[config.mk]
export PLATFORM = asap7
export DESIGN_NAME = pc_sequencer
export DESIGN_NICKNAME = d
export VERILOG_FILES = /design/src/rtl/pc_sequencer.sv
export SDC_FILE = /design/constraint.sdc
export NUM_CORES = 1
export LEC_CHECK = 0
export BUFFER_PORTS_ARGS = -buffer_cell BUFx2_ASAP7_75t_R
export CAP_MARGIN = 40
export CORE_ASPECT_RATIO = 0.8
export CORE_MARGIN = 1.5
export CORE_UTILIZATION = 55
export CORNER = TC
export CTS_BUF_LIST = BUFx8_ASAP7_75t_R
export CTS_CLUSTER_DIAMETER = 10
export CTS_CLUSTER_SIZE = 8
export DETAILED_ROUTE_END_ITERATION = 8
export GPL_TIMING_DRIVEN = 1
export PLACE_DENSITY = 0.81
export SLEW_MARGIN = 5
export SYNTH_ARGS = -nofsm -noshare
export SYNTH_HDL_FRONTEND = slang
export SYNTH_SLANG_ARGS = --single-unit
[constraint.sdc]
# times in ps, capacitances in fF
create_clock -name clk -period 680 [get_ports clk]
set_clock_uncertainty 15 [all_clocks]
set_input_delay 136 -clock clk [delete_from_list [all_inputs] [get_ports clk]]
set_output_delay 136 -clock clk [all_outputs]
set_load 1 [all_outputs]
[src/rtl/pc_sequencer.sv]
// Fetch-stage PC sequencer: drives instruction-memory requests, holds the
// fetched word for decode and handles branch redirects and pipeline flush.
module pc_sequencer #(
    parameter logic [31:0] RESET_PC     = 32'h0000_0000,
    parameter int unsigned FLUSH_CYCLES = 2
) (
    input  logic        clk,
    input  logic        reset,
    input  logic        stall,
    input  logic        pc_src,
    input  logic [31:0] jump_pc,
    output logic        imem_req,
    output logic [31:0] imem_addr,
    input  logic        imem_ack,
    input  logic [31:0] imem_rdata,
    output logic        if_valid,
    output logic [31:0] if_pc,
    output logic [31:0] if_instr,
    output logic        flush,
    output logic        misalign_err,
    output logic [15:0] redirect_cnt
);

    typedef enum logic [1:0] {IDLE, REQ, HOLD, DROP} state_t;

    state_t      state;
    state_t      state_nx;
    logic [31:0] fetch_pc;
    logic [31:0] pend_pc;
    logic [31:0] target;
    logic [2:0]  flush_cnt;
    logic        redirect;

    assign target   = {jump_pc[31:2], 2'b00};
    assign redirect = pc_src && (state != IDLE);

    always_ff @(posedge clk or posedge reset) begin
        if (reset) state <= IDLE;
        else       state <= state_nx;
    end

    always_comb begin
        state_nx = state;
        unique case (state)
            IDLE: state_nx = REQ;
            REQ: begin
                if (pc_src)        state_nx = imem_ack ? REQ : DROP;
                else if (imem_ack) state_nx = HOLD;
            end
            HOLD: begin
                if (pc_src || !stall) state_nx = REQ;
            end
            DROP: begin
                if (imem_ack) state_nx = REQ;
            end
            default: state_nx = IDLE;
        endcase
    end

    always_comb begin
        imem_req = (state == REQ) || (state == DROP);
        if_valid = (state == HOLD);
    end

    assign imem_addr = fetch_pc;
    assign flush     = (flush_cnt != 3'd0);

    // A late ack for a redirected fetch is dropped; pend_pc holds the newest target.
    always_ff @(posedge clk or posedge reset) begin
        if (reset) begin
            fetch_pc <= RESET_PC;
            pend_pc  <= RESET_PC;
            if_pc    <= 32'h0;
            if_instr <= 32'h0;
        end else begin
            unique case (state)
                REQ: begin
                    if (pc_src) begin
                        if (imem_ack) fetch_pc <= target;
                        else          pend_pc  <= target;
                    end else if (imem_ack) begin
                        if_instr <= imem_rdata;
                        if_pc    <= fetch_pc;
                        fetch_pc <= fetch_pc + 32'd4;
                    end
                end
                HOLD: begin
                    if (pc_src) fetch_pc <= target;
                end
                DROP: begin
                    if (imem_ack) fetch_pc <= pc_src ? target : pend_pc;
                    else if (pc_src) pend_pc <= target;
                end
                default: ;
            endcase
        end
    end

    always_ff @(posedge clk or posedge reset) begin
        if (reset) begin
            flush_cnt    <= 3'd0;
            misalign_err <= 1'b0;
            redirect_cnt <= 16'h0;
        end else begin
            if (redirect)               flush_cnt <= 3'(FLUSH_CYCLES);
            else if (flush_cnt != 3'd0) flush_cnt <= flush_cnt - 3'd1;
            if (redirect && (jump_pc[1:0] != 2'b00)) misalign_err <= 1'b1;
            if (redirect && (redirect_cnt != 16'hFFFF))
                redirect_cnt <= redirect_cnt + 16'd1;
        end
    end

endmodule

==> results of run 1 <==
[cell families after synthesis]
logic type	synth area share [%]
and+or+nand+nor	14.37
buffers and inverters	8.850
other	0.03703
xor gates and xnor gates	1.358
DFF	48.14
AOI/OAI and AO/OA	27.25
[path summary, 6_finish.rpt]
path,slack [ps],end,startpoint
setup / recovery,187,if_valid,state[0]
hold / removal,41,imem_addr[1],pend_pc[1]
setup reg to reg,239,imem_addr[21],state[0]
hold reg to reg,41,imem_addr[1],pend_pc[1]
max in group asynchronous,407,imem_addr[3],reset
min in group asynchronous,96,if_instr[5],reset
[worst max-delay path: cells and delay by family, from the launching register on]
kind                   cells  cell delay [ps]
buffers and inverters      2               95
flip-flops                 1              120
AND/OR/NAND/NOR            1               58
[layer usage]
layer	wire (um)	global-route usage [%]	vias up
M6	0	0	0
M5	66	1.963	0
M1	-	-	3337
M3	1214	18.02	816
M4	469	4.379	94
M2	1062	27.94	4983
M7	0	0	-
[power groups by stage]
stage / clock [mW] / sequential (mW) / combinational (mW)
after floorplan: 0 / 0.379 / 0.256
after global placement: 0 / 0.386 / 0.349
after detailed placement: 0 / 0.387 / 0.353
after CTS: 0.212 / 0.381 / 0.355
after global routing: 0.219 / 0.386 / 0.374
final: 0.211 / 0.382 / 0.355
[final cells by class]
cell class	instances	area [sq um]	area share, %
inverters	138	6.153	4.300
clock buffers	17	2.974	2.079
multi-input cells	503	50.77	35.48
flip-flops and latches	150	56.86	39.74
clock inverters	15	2.129	1.488
well taps	96	2.799	1.956
tie cells	150	6.561	4.585
repair buffers	193	14.84	10.37
[cell usage in the layout, fill, tap and decap left out, drive strengths merged, types with 9 or more instances in the layout]
| cell type | count |
|---|---|
| AO22 | 15 |
| OR5 | 9 |
| AND2 | 15 |
| OA211 | 10 |
| DFFASRHQN | 150 |
| OR2 | 15 |
| NOR2 | 47 |
| NAND2 | 23 |
| XNOR2 | 10 |
| OR4 | 25 |
| OAI22 | 10 |
| INV | 150 |
| OA21 | 81 |
| OAI21 | 18 |
| AO21 | 132 |
| AOI21 | 17 |
| OR3 | 39 |
| TIEHI | 150 |
| BUF | 210 |
[cells in the mapped netlist (2+ instances only)]
| library cell | n |
|---|---|
| OA21x2 | 81 |
| OR5x1 | 9 |
| AND4x1 | 5 |
| AOI21x1 | 17 |
| OA211x2 | 10 |
| AND3x1 | 8 |
| INVx1 | 135 |
| DFFASRHQNx1 | 150 |
| OR3x1 | 39 |
| OR2x2 | 15 |
| AO21x1 | 132 |
| AO211x2 | 2 |
| BUFx2 | 56 |
| XNOR2x2 | 10 |
| OAI21x1 | 18 |
| BUFx3 | 3 |
| AND2x2 | 15 |
| AO32x1 | 4 |
| NAND2x1 | 23 |
| OR4x1 | 25 |
| AO221x1 | 8 |
| OAI22x1 | 10 |
| AO22x1 | 15 |
| AOI22x1 | 4 |
| NOR2x1 | 47 |
| INVx2 | 2 |
| OA22x2 | 2 |
[flip-flops by register name, indices dropped and copies added (netlist names)]
name and flops:
flush_cnt 3, if_instr 32, redirect_cnt 16, imem_addr 32, if_pc 32, state 2, pend_pc 32, misalign_err 1
[stage by stage]
stage	hold WS, ps	setup slack (ps)	power, mW	cells
after floorplan	40.05	122.3	0.6345	1000
after global placement	42.81	250.9	0.7346	1228
after detailed placement	42.84	245.3	0.7403	1228
after CTS	41.34	190.5	0.9475	1260
after global routing	41.33	175.7	0.9784	1262
final	40.64	186.9	0.9466	1262
==> results.yml, run 1 <==
yosys:
  synthArstFlopShare_pct: 100.0
  yosys.area.top_type: "DFFASRHQNx1"
  synth.avg_cell_area_sq_um: 0.1388
  ys_types: 33
  synth-seq-cells: 150
  synth_top_area_share_pct: 48.14
  synth_area_sq_um: 118.1
  synth_top_flop_cell: "DFFASRHQNx1"
  yosys_warnings: 1
  synthTopCellsByArea: "DFFASRHQNx1 48%, AO21x1 9.8%, OA21x2 7.0%"
  ys_seq_area_share_pct: 48.14
  synthCells: 851
cts:
  cts_tree: "done"
  postCtsSetupBuffers: 0
  cts_resized: 0
  cts_max_path_buffers: 2
  htree_levels: 4
  clk_pin_slew_ps: 19
  clock_sinks: 150
  cts_root_buf: "BUFx8"
  postCtsHoldBufs: 0
  numCtsBuffers: 17
  clk_latency_ps: 65
drt:
  detail-route-antenna-nets: 0
  route.detailed.drc: 0
  dr.pass1.iters: 4
  vias_per_cell: 7.314
  via_count: 9230
  drt-total-wl_um: 2813
  wl_per_cell_um: 2.229
  drt_iter0_drc: 284
setup_path:
  criticalPathCategory: "reg -> out"
  reg2reg_depth: 5
  slowest_stage: "DFFASRHQNx1"
  crit_chain: "NAND2x1, INVx1, BUFx2"
  cp.required_ps: 529
  crit_arrival_ps: 342
  worst-path-max-fanout: 19
  cp_slowest_stage_delay_ps: 120
  start_kind: "flop"
  critical_path.endpoint_type: "output pin"
place:
  portBuffers: 184
  placed_cell_area_sq_um: 137.3
  gp_congestion: 0.5776
  dp_hpwl_um: 2020
timing:
  finalCritPeriodShare_pct: 72.52
  final_hold_viol_count: 0
  period_minus_slack_ps: 493.1
  grt_setup_unrepaired: "false"
  slew_violations: 0
  worstMarginPinSlew_ps: 248.2
  setup_violations: 0
  max_freq_mhz: 2028
  final.setup.tns_ps: 0
  relSlewSlack_pct: 22.45
finish:
  fillers: 1132
  area_delta_synth_final_pct: 21.13
  fin_util_pct: 67.48
  layout-drive-gt1-share_pct: 31.39
  stdcell_area_sq_um: 143.1
  finalNetCount: 1222
  diodes: 0
pwr:
  pwr-share-seq_pct: 40.3
  power_frac_clock_pct: 22.2
  ir_drop_mv: 4.218
  leakage_nw: 92.38
  pwr_density_cell_mw_per_mm2: 6616
  p_int_mw: 0.6133
  combPwrFrac_pct: 37.5
  p_sw_share_pct: 35.20
  power_switching_mw: 0.3332
grt:
  grt_max_degree: 95
  gr-total-overflow: 0
  grt_pass1_wl_um: 4287
  grt_pass1_vias: 7897
  gr-usage-all-layers_pct: 10.55
run_status:
  status: "finished, final reports clean"
run:
  max-cap-violations: 0
floorplanning:
  fp-row-count: 48
  die-width_um: 19.39
  fp.dieH_um: 16.11
  initial_core_util_pct: 55.71
  core_sq_um: 212.1
  die-area_sq_um: 312.3
  ioPinCount: 185
hold_path:
  hold_depth: 1
  worstHoldPathType: "reg -> reg"
No activity file was read; power rests on OpenSTA's default activity.
==> inputs of run 2 (changes only) <==
--- a/config.mk
+++ b/config.mk
@@ -5,6 +5,7 @@
 export SDC_FILE = /design/constraint.sdc
 export NUM_CORES = 1
 export LEC_CHECK = 0
+export ABC_AREA = 1
 export BUFFER_PORTS_ARGS = -buffer_cell BUFx2_ASAP7_75t_R
 export CAP_MARGIN = 40
 export CORE_ASPECT_RATIO = 0.8
@@ -16,7 +17,7 @@
 export CTS_CLUSTER_SIZE = 8
 export DETAILED_ROUTE_END_ITERATION = 8
 export GPL_TIMING_DRIVEN = 1
-export PLACE_DENSITY = 0.81
+export PLACE_DENSITY = 0.8
 export SLEW_MARGIN = 5
 export SYNTH_ARGS = -nofsm -noshare
 export SYNTH_HDL_FRONTEND = slang
==> constraint.sdc (replaced) <==
# times in ps, capacitances in fF
create_clock -name clk -period 500 [get_ports clk]
set_clock_uncertainty 15 [all_clocks]
set_input_delay 100 -clock clk [delete_from_list [all_inputs] [get_ports clk]]
set_output_delay 100 -clock clk [all_outputs]
set_load 1 [all_outputs]
==> run 2 against run 1 <==
  * Via count up 5.6%
  * Global-route usage up 0.27 points
  * Area after synthesis rose by 8.6%
  * Non-clock buffer count increased by 1
  * Critical path depth rose by 5
  * Cell count increased by 10%
==> results.yml, run 2 <==
hold_path:
  hp-start: "flush_cnt[2]"
  holdPathEnd: "flush_cnt[1]"
  worstHoldPathType: "reg -> reg"
  hold_depth: 1
finish:
  layout_common_cells: "184 x BUFx2, 161 x INVx1, 150 x DFFASRHQNx1, 150 x TIEHIx1, 123 x NOR2x1"
  diodes: 0
  stdcell_area_sq_um: 153.5
  layout-drive-gt1-share_pct: 26.28
  area_delta_synth_final_pct: 19.70
  multi_input_area_sq_um: 59.34
  fin_util_pct: 66.86
  finalNetCount: 1350
  regArea_sq_um: 56.86
  final_common_cell: "BUFx2"
  fillers: 1270
yosys:
  synthCells: 967
  synthXorXnorAreaFrac_pct: 1.125
  synthArstFlopShare_pct: 100.0
  synth_compound_area_share_pct: 21.09
  yosys.area.top_type: "DFFASRHQNx1"
  synthTopCellsByArea: "DFFASRHQNx1 44%, NOR2x1 8.4%, AO21x1 7.6%"
  synthTopCellsByCount: "162 x INVx1, 150 x DFFASRHQNx1, 123 x NOR2x1"
  synth_top_area_share_pct: 44.33
  synthAdderAreaFrac_pct: 0
  synth_comb_area_leader: "simple AND/OR/NAND/NOR gates"
  yosys_warnings: 1
  synth.avg_cell_area_sq_um: 0.1326
  yosysMostFrequentCell: "INVx1"
  ys_types: 33
  synth-seq-cells: 150
  synth-simple-area-share_pct: 24.05
  ys_seq_area_share_pct: 44.33
  synth_area_sq_um: 128.3
  synth_top_flop_cell: "DFFASRHQNx1"
timing:
  setup_violations: 0
  max_freq_mhz: 2581
  hold_slack_ps: 37.29
  final.setup.tns_ps: 0
  grt_setup_unrepaired: "false"
  slew_violations: 0
  final_hold_viol_count: 0
  worstMarginPinSlew_ps: 202.2
  finalCritPeriodShare_pct: 77.48
  fin_ws_ps: 112.6
  period_minus_slack_ps: 387.4
  relSlewSlack_pct: 36.82
drt:
  route.detailed.drc: 0
  detail-route-antenna-nets: 0
  vias_per_cell: 6.994
  wl_per_cell_um: 2.151
  drt-total-wl_um: 2999
  dr.pass1.iters: 4
  drt_iter0_drc: 189
  via_count: 9749
setup_path:
  reg2reg_depth: 8
  cp.required_ps: 542
  critical_path.endpoint_type: "flop"
  crit_arrival_ps: 429
  criticalPathCategory: "reg -> reg"
  worst-path-max-fanout: 39
  rr_endpoint: "imem_addr[12]"
  start_kind: "flop"
  rrSetupSlack_ps: 113
  reg2reg_from: "state[1]"
grt:
  grt_pass1_vias: 8723
  grt_max_degree: 87
  gr-usage-all-layers_pct: 10.82
  gr-total-overflow: 0
  grt_pass1_wl_um: 4716
place:
  dp_hpwl_um: 2259
  portBuffers: 184
  placed_cell_area_sq_um: 148.1
  gp_congestion: 0.5833
  pre_cts_ws_ps: 95.68
cts:
  htree_levels: 4
  cts_root_buf: "BUFx8"
  clock_sinks: 150
  cts_max_path_buffers: 2
  postCtsHoldBufs: 0
  clk_latency_ps: 65
  cts_resized: 0
  numCtsBuffers: 17
  clk_pin_slew_ps: 19
  cts_tree: "done"
  postCtsSetupBuffers: 0
pwr:
  power_frac_clock_pct: 15.5
  p_int_mw: 1.096
  combPwrFrac_pct: 49.2
  ir_drop_mv: 3.337
  pwr_density_cell_mw_per_mm2: 12360
  leakage_nw: 99.88
  p_sw_share_pct: 42.27
  pwr-share-seq_pct: 35.4
  power_switching_mw: 0.8024
run:
  max-cap-violations: 0
floorplanning:
  ioPinCount: 185
  fp-row-count: 50
  core_sq_um: 229.6
  die-width_um: 20.07
  initial_core_util_pct: 55.85
  die-area_sq_um: 334.4
  fp.dieH_um: 16.66
run_status:
  status: "finished, final reports clean"
-- run 2: changes by cell type in the layout (fill, tap and decap cells not counted), sizes merged, moves of 19 or more --
| cell | previous run | this run |
|---|---|---|
| AND3 | 8 | 77 |
| NOR2 | 47 | 129 |
| OR4 | 25 | 0 |
| INV | 150 | 184 |
| OR3 | 39 | 7 |
| AOI22 | 4 | 23 |
| NAND2 | 23 | 85 |
| OA21 | 81 | 31 |
| AO21 | 132 | 113 |
-- run 2: metal layers --
| layer | vias up | routed length (um) | global-route usage [%] | share of wire (%) |
|---|---|---|---|---|
| M1 | 3573 | - | - | - |
| M2 | 5268 | 1172 | 28.65 | 39 |
| M3 | 786 | 1301 | 18.92 | 43 |
| M4 | 120 | 429 | 3.521 | 14 |
| M5 | 2 | 95 | 2.448 | 3.2 |
| M6 | 0 | 0 | 0 | 0 |
| M7 | - | 0 | 0 | 0 |
-- run 2: worst max path at each step --
stage,from,endpoint,cells past startpoint
final,state[1],imem_addr[12],8
after global placement,imem_ack,imem_addr[9],8
after CTS,state[1],imem_addr[12],8
after floorplan,reset,flush_cnt[0],1
after global routing,state[1],imem_addr[12],8
after detailed placement,imem_ack,imem_addr[9],8
-- run 2: power groups by stage --
stage          Combinational [mW]  Sequential [mW]  Clock [mW]
3_5_place_dp                0.931            0.679           0
6_report                    0.933            0.671       0.294
5_1_grt                     0.983            0.680       0.307
3_3_place_gp                0.922            0.676           0
2_1_floorplan               0.729            0.665           0
4_1_cts                     0.935            0.670       0.296
-- run 2: area by class of cell --
type,count,area share (%)
timing repair buffer,194,9.497
multi-input combinational,594,38.65
tap,100,1.899
inverter,174,5.119
tie,150,4.274
clock inverter,14,1.472
clock buffer,18,2.051
sequential,150,37.04
-- run 2: worst max-delay path: stages (launching register included) --
cell	delay (ps)
DFFASRHQNx1	90
NOR2x1	23
BUFx6f	36
INVx1	62
NAND2x2	64
NOR2x1	23
NOR2x1	19
OAI21x1	14
OA21x2	19
-- run 2: cell families (layout without fill, tap and decap cells) --
| kind of cell | count (synthesis) | in the layout |
|---|---|---|
| other | 1 | 150 |
| buffers and inverters | 222 | 400 |
| and+or+nand+nor | 330 | 330 |
| xor gates and xnor gates | 9 | 9 |
| AOI/OAI and AO/OA | 255 | 255 |
| DFF | 150 | 150 |
-- run 2: metrics by stage --
stage / total power [mW] / instances
2_1_floorplan: 1.395 / 1116
3_3_place_gp: 1.598 / 1362
3_5_place_dp: 1.611 / 1362
4_1_cts: 1.902 / 1394
5_1_grt: 1.970 / 1394
6_report: 1.898 / 1394
==> inputs of run 3 (changes only) <==
--- a/config.mk
+++ b/config.mk
@@ -5,7 +5,7 @@
 export SDC_FILE = /design/constraint.sdc
 export NUM_CORES = 1
 export LEC_CHECK = 0
-export ABC_AREA = 1
+export ABC_AREA = 0
 export BUFFER_PORTS_ARGS = -buffer_cell BUFx2_ASAP7_75t_R
 export CAP_MARGIN = 40
 export CORE_ASPECT_RATIO = 0.8
@@ -17,7 +17,7 @@
 export CTS_CLUSTER_SIZE = 8
 export DETAILED_ROUTE_END_ITERATION = 8
 export GPL_TIMING_DRIVEN = 1
-export PLACE_DENSITY = 0.8
+export PLACE_DENSITY = 0.81
 export SLEW_MARGIN = 5
 export SYNTH_ARGS = -nofsm -noshare
 export SYNTH_HDL_FRONTEND = slang
==> constraint.sdc (replaced) <==
# times in ps, capacitances in fF
create_clock -name clk -period 372 [get_ports clk]
set_clock_uncertainty 15 [all_clocks]
set_input_delay 74.4 -clock clk [delete_from_list [all_inputs] [get_ports clk]]
set_output_delay 74.4 -clock clk [all_outputs]
set_load 1 [all_outputs]
==> run 3 against run 2 <==
  * Routed wire length shrank 7.2%
  * Sequential power rose by 2%
  * Utilization increased by 1.7 points
  * Design area down 5.3%
==> results.yml, run 3 (synthesis results as in run 1) <==
finish:
  area_delta_synth_final_pct: 23.07
  final_common_cell: "BUFx2"
  fillers: 1145
  layout-drive-gt1-share_pct: 33.08
  layout_common_cells: "184 x BUFx2, 150 x DFFASRHQNx1, 150 x TIEHIx1"
  finalNetCount: 1253
  diodes: 0
floorplanning:
  core_sq_um: 212.1
  fp-row-count: 48
  initial_core_util_pct: 55.71
  fp.dieH_um: 16.11
  ioPinCount: 185
  die-area_sq_um: 312.3
  die-width_um: 19.39
setup_path:
  cp_slowest_stage_delay_ps: 74
  cp.required_ps: 415
  slowest_stage: "OR3x1"
  worst_path_most_repeated_cell: "OR3x1"
  crit_chain: "OR5x1, OR3x1, OR4x1, OR3x1, OA211x2"
  start_kind: "flop"
  cp_top_family: "simple AND/OR/NAND/NOR gates"
  criticalPathCategory: "reg -> reg"
  crit_arrival_ps: 409
  worst-path-max-fanout: 17
  path_buf_inv: 0
  critical_path.endpoint_type: "flop"
drt:
  wl_m2_um: 1065
  drt_iter0_drc: 298
  wl_m3_um: 1197
  via_count: 9268
  dr.pass1.iters: 5
  vias_per_cell: 7.168
  wl_m4_um: 447
  route.detailed.drc: 0
  detail-route-antenna-nets: 0
  drt-total-wl_um: 2784
  wl_per_cell_um: 2.153
cts:
  cts_root_buf: "BUFx8"
  clock_sinks: 150
  clk_pin_slew_ps: 17
  postCtsSetupBuffers: 0
  cts_max_path_buffers: 2
  htree_levels: 4
  cts_tree: "done"
  numCtsBuffers: 17
  postCtsHoldBufs: 0
  cts_resized: 0
  clk_latency_ps: 65
grt:
  grt_pass1_wl_um: 4359
  gr-usage-all-layers_pct: 10.65
  grt_max_degree: 66
  grt_pass1_vias: 8154
  gr-total-overflow: 0
place:
  gp_congestion: 0.5567
  portBuffers: 184
  dp_hpwl_um: 2078
run_status:
  status: "finished, final reports clean"
timing:
  worstMarginPinSlew_ps: 177.3
  max_freq_mhz: 2732
  grt_setup_unrepaired: "false"
  relSlewSlack_pct: 44.60
  final_hold_viol_count: 0
  slew_violations: 0
  final.setup.tns_ps: 0
  finalCritPeriodShare_pct: 98.38
  setup_violations: 0
  period_minus_slack_ps: 366.0
pwr:
  ir_drop_mv: 6.428
  pwr_density_cell_mw_per_mm2: 11940
  power_mw: 1.735
  leakage_nw: 95.63
run:
  max-cap-violations: 0
hold_path:
  worstHoldPathType: "in -> async"
## run 3: changes by cell type in the layout (fill, tap and decap cells not counted), sizes merged, moves of 15 or more
cell / previous run / this run
OA21: 31 / 81
NOR2: 129 / 47
AOI22: 23 / 4
AND3: 77 / 8
OR4: 0 / 25
NAND2: 85 / 23
BUF: 212 / 241
AO22: 0 / 15
INV: 184 / 151
AO21: 113 / 132
OR3: 7 / 39
AOI21: 34 / 17
## run 3: worst paths after layout
path	startpoint	end	slack, ps	cells after the start
min reg2reg	pend_pc[0]	imem_addr[0]	42	1
max reg2reg	imem_addr[4]	imem_addr[31]	6	5
max in group asynchronous	reset	pend_pc[2]	235	3
min in group clk	jump_pc[19]	pend_pc[19]	15	2
max	imem_addr[4]	imem_addr[31]	6	5
min	reset	imem_addr[27]	4	2
## run 3: metrics by stage
stage | cells | hold slack, ps | cell area (sq um) | setup slack (ps) | utilization, %
3_5_place_dp | 1258 | 42.65 | 140.4 | 15.49 | 66.23
3_3_place_gp | 1258 | 42.61 | 140.4 | 19.76 | 66.23
2_1_floorplan | 1000 | 40.05 | 124.7 | 42.88 | -
6_report | 1293 | 4.118 | 145.4 | 6.020 | 68.56
4_1_cts | 1290 | 9.196 | 145.1 | 6.026 | 68.43
5_1_grt | 1293 | 3.557 | 145.4 | 1.765 | 68.56
## run 3: layout make-up
type | instances | area [sq um] | area share, %
flip-flops and latches | 150 | 56.86 | 39.11
repair buffers | 224 | 17.55 | 12.08
tie cells | 150 | 6.561 | 4.513
clock inverters | 15 | 1.706 | 1.173
multi-input cells | 503 | 50.77 | 34.92
clock buffers | 17 | 2.974 | 2.046
inverters | 138 | 6.153 | 4.232
well taps | 96 | 2.799 | 1.926
## run 3: report_power, final
| group | leakage, nW | internal, mW | switching [mW] |
|---|---|---|---|
| sequential | 26.8 | 0.607 | 0.0747 |
| combinational | 63.3 | 0.354 | 0.330 |
| clock | 5.53 | 0.174 | 0.195 |
| total | 95.6 | 1.14 | 0.600 |
## run 3: per-layer routing
| metal | vias up | share of wire [%] | track usage, % |
|---|---|---|---|
| M4 | 93 | 16 | 4.171 |
| M5 | 0 | 2.6 | 2.090 |
| M3 | 828 | 43 | 18.43 |
| M7 | - | 0 | 0 |
| M1 | 3399 | - | - |
| M2 | 4948 | 38 | 28.04 |
| M6 | 0 | 0 | 0 |
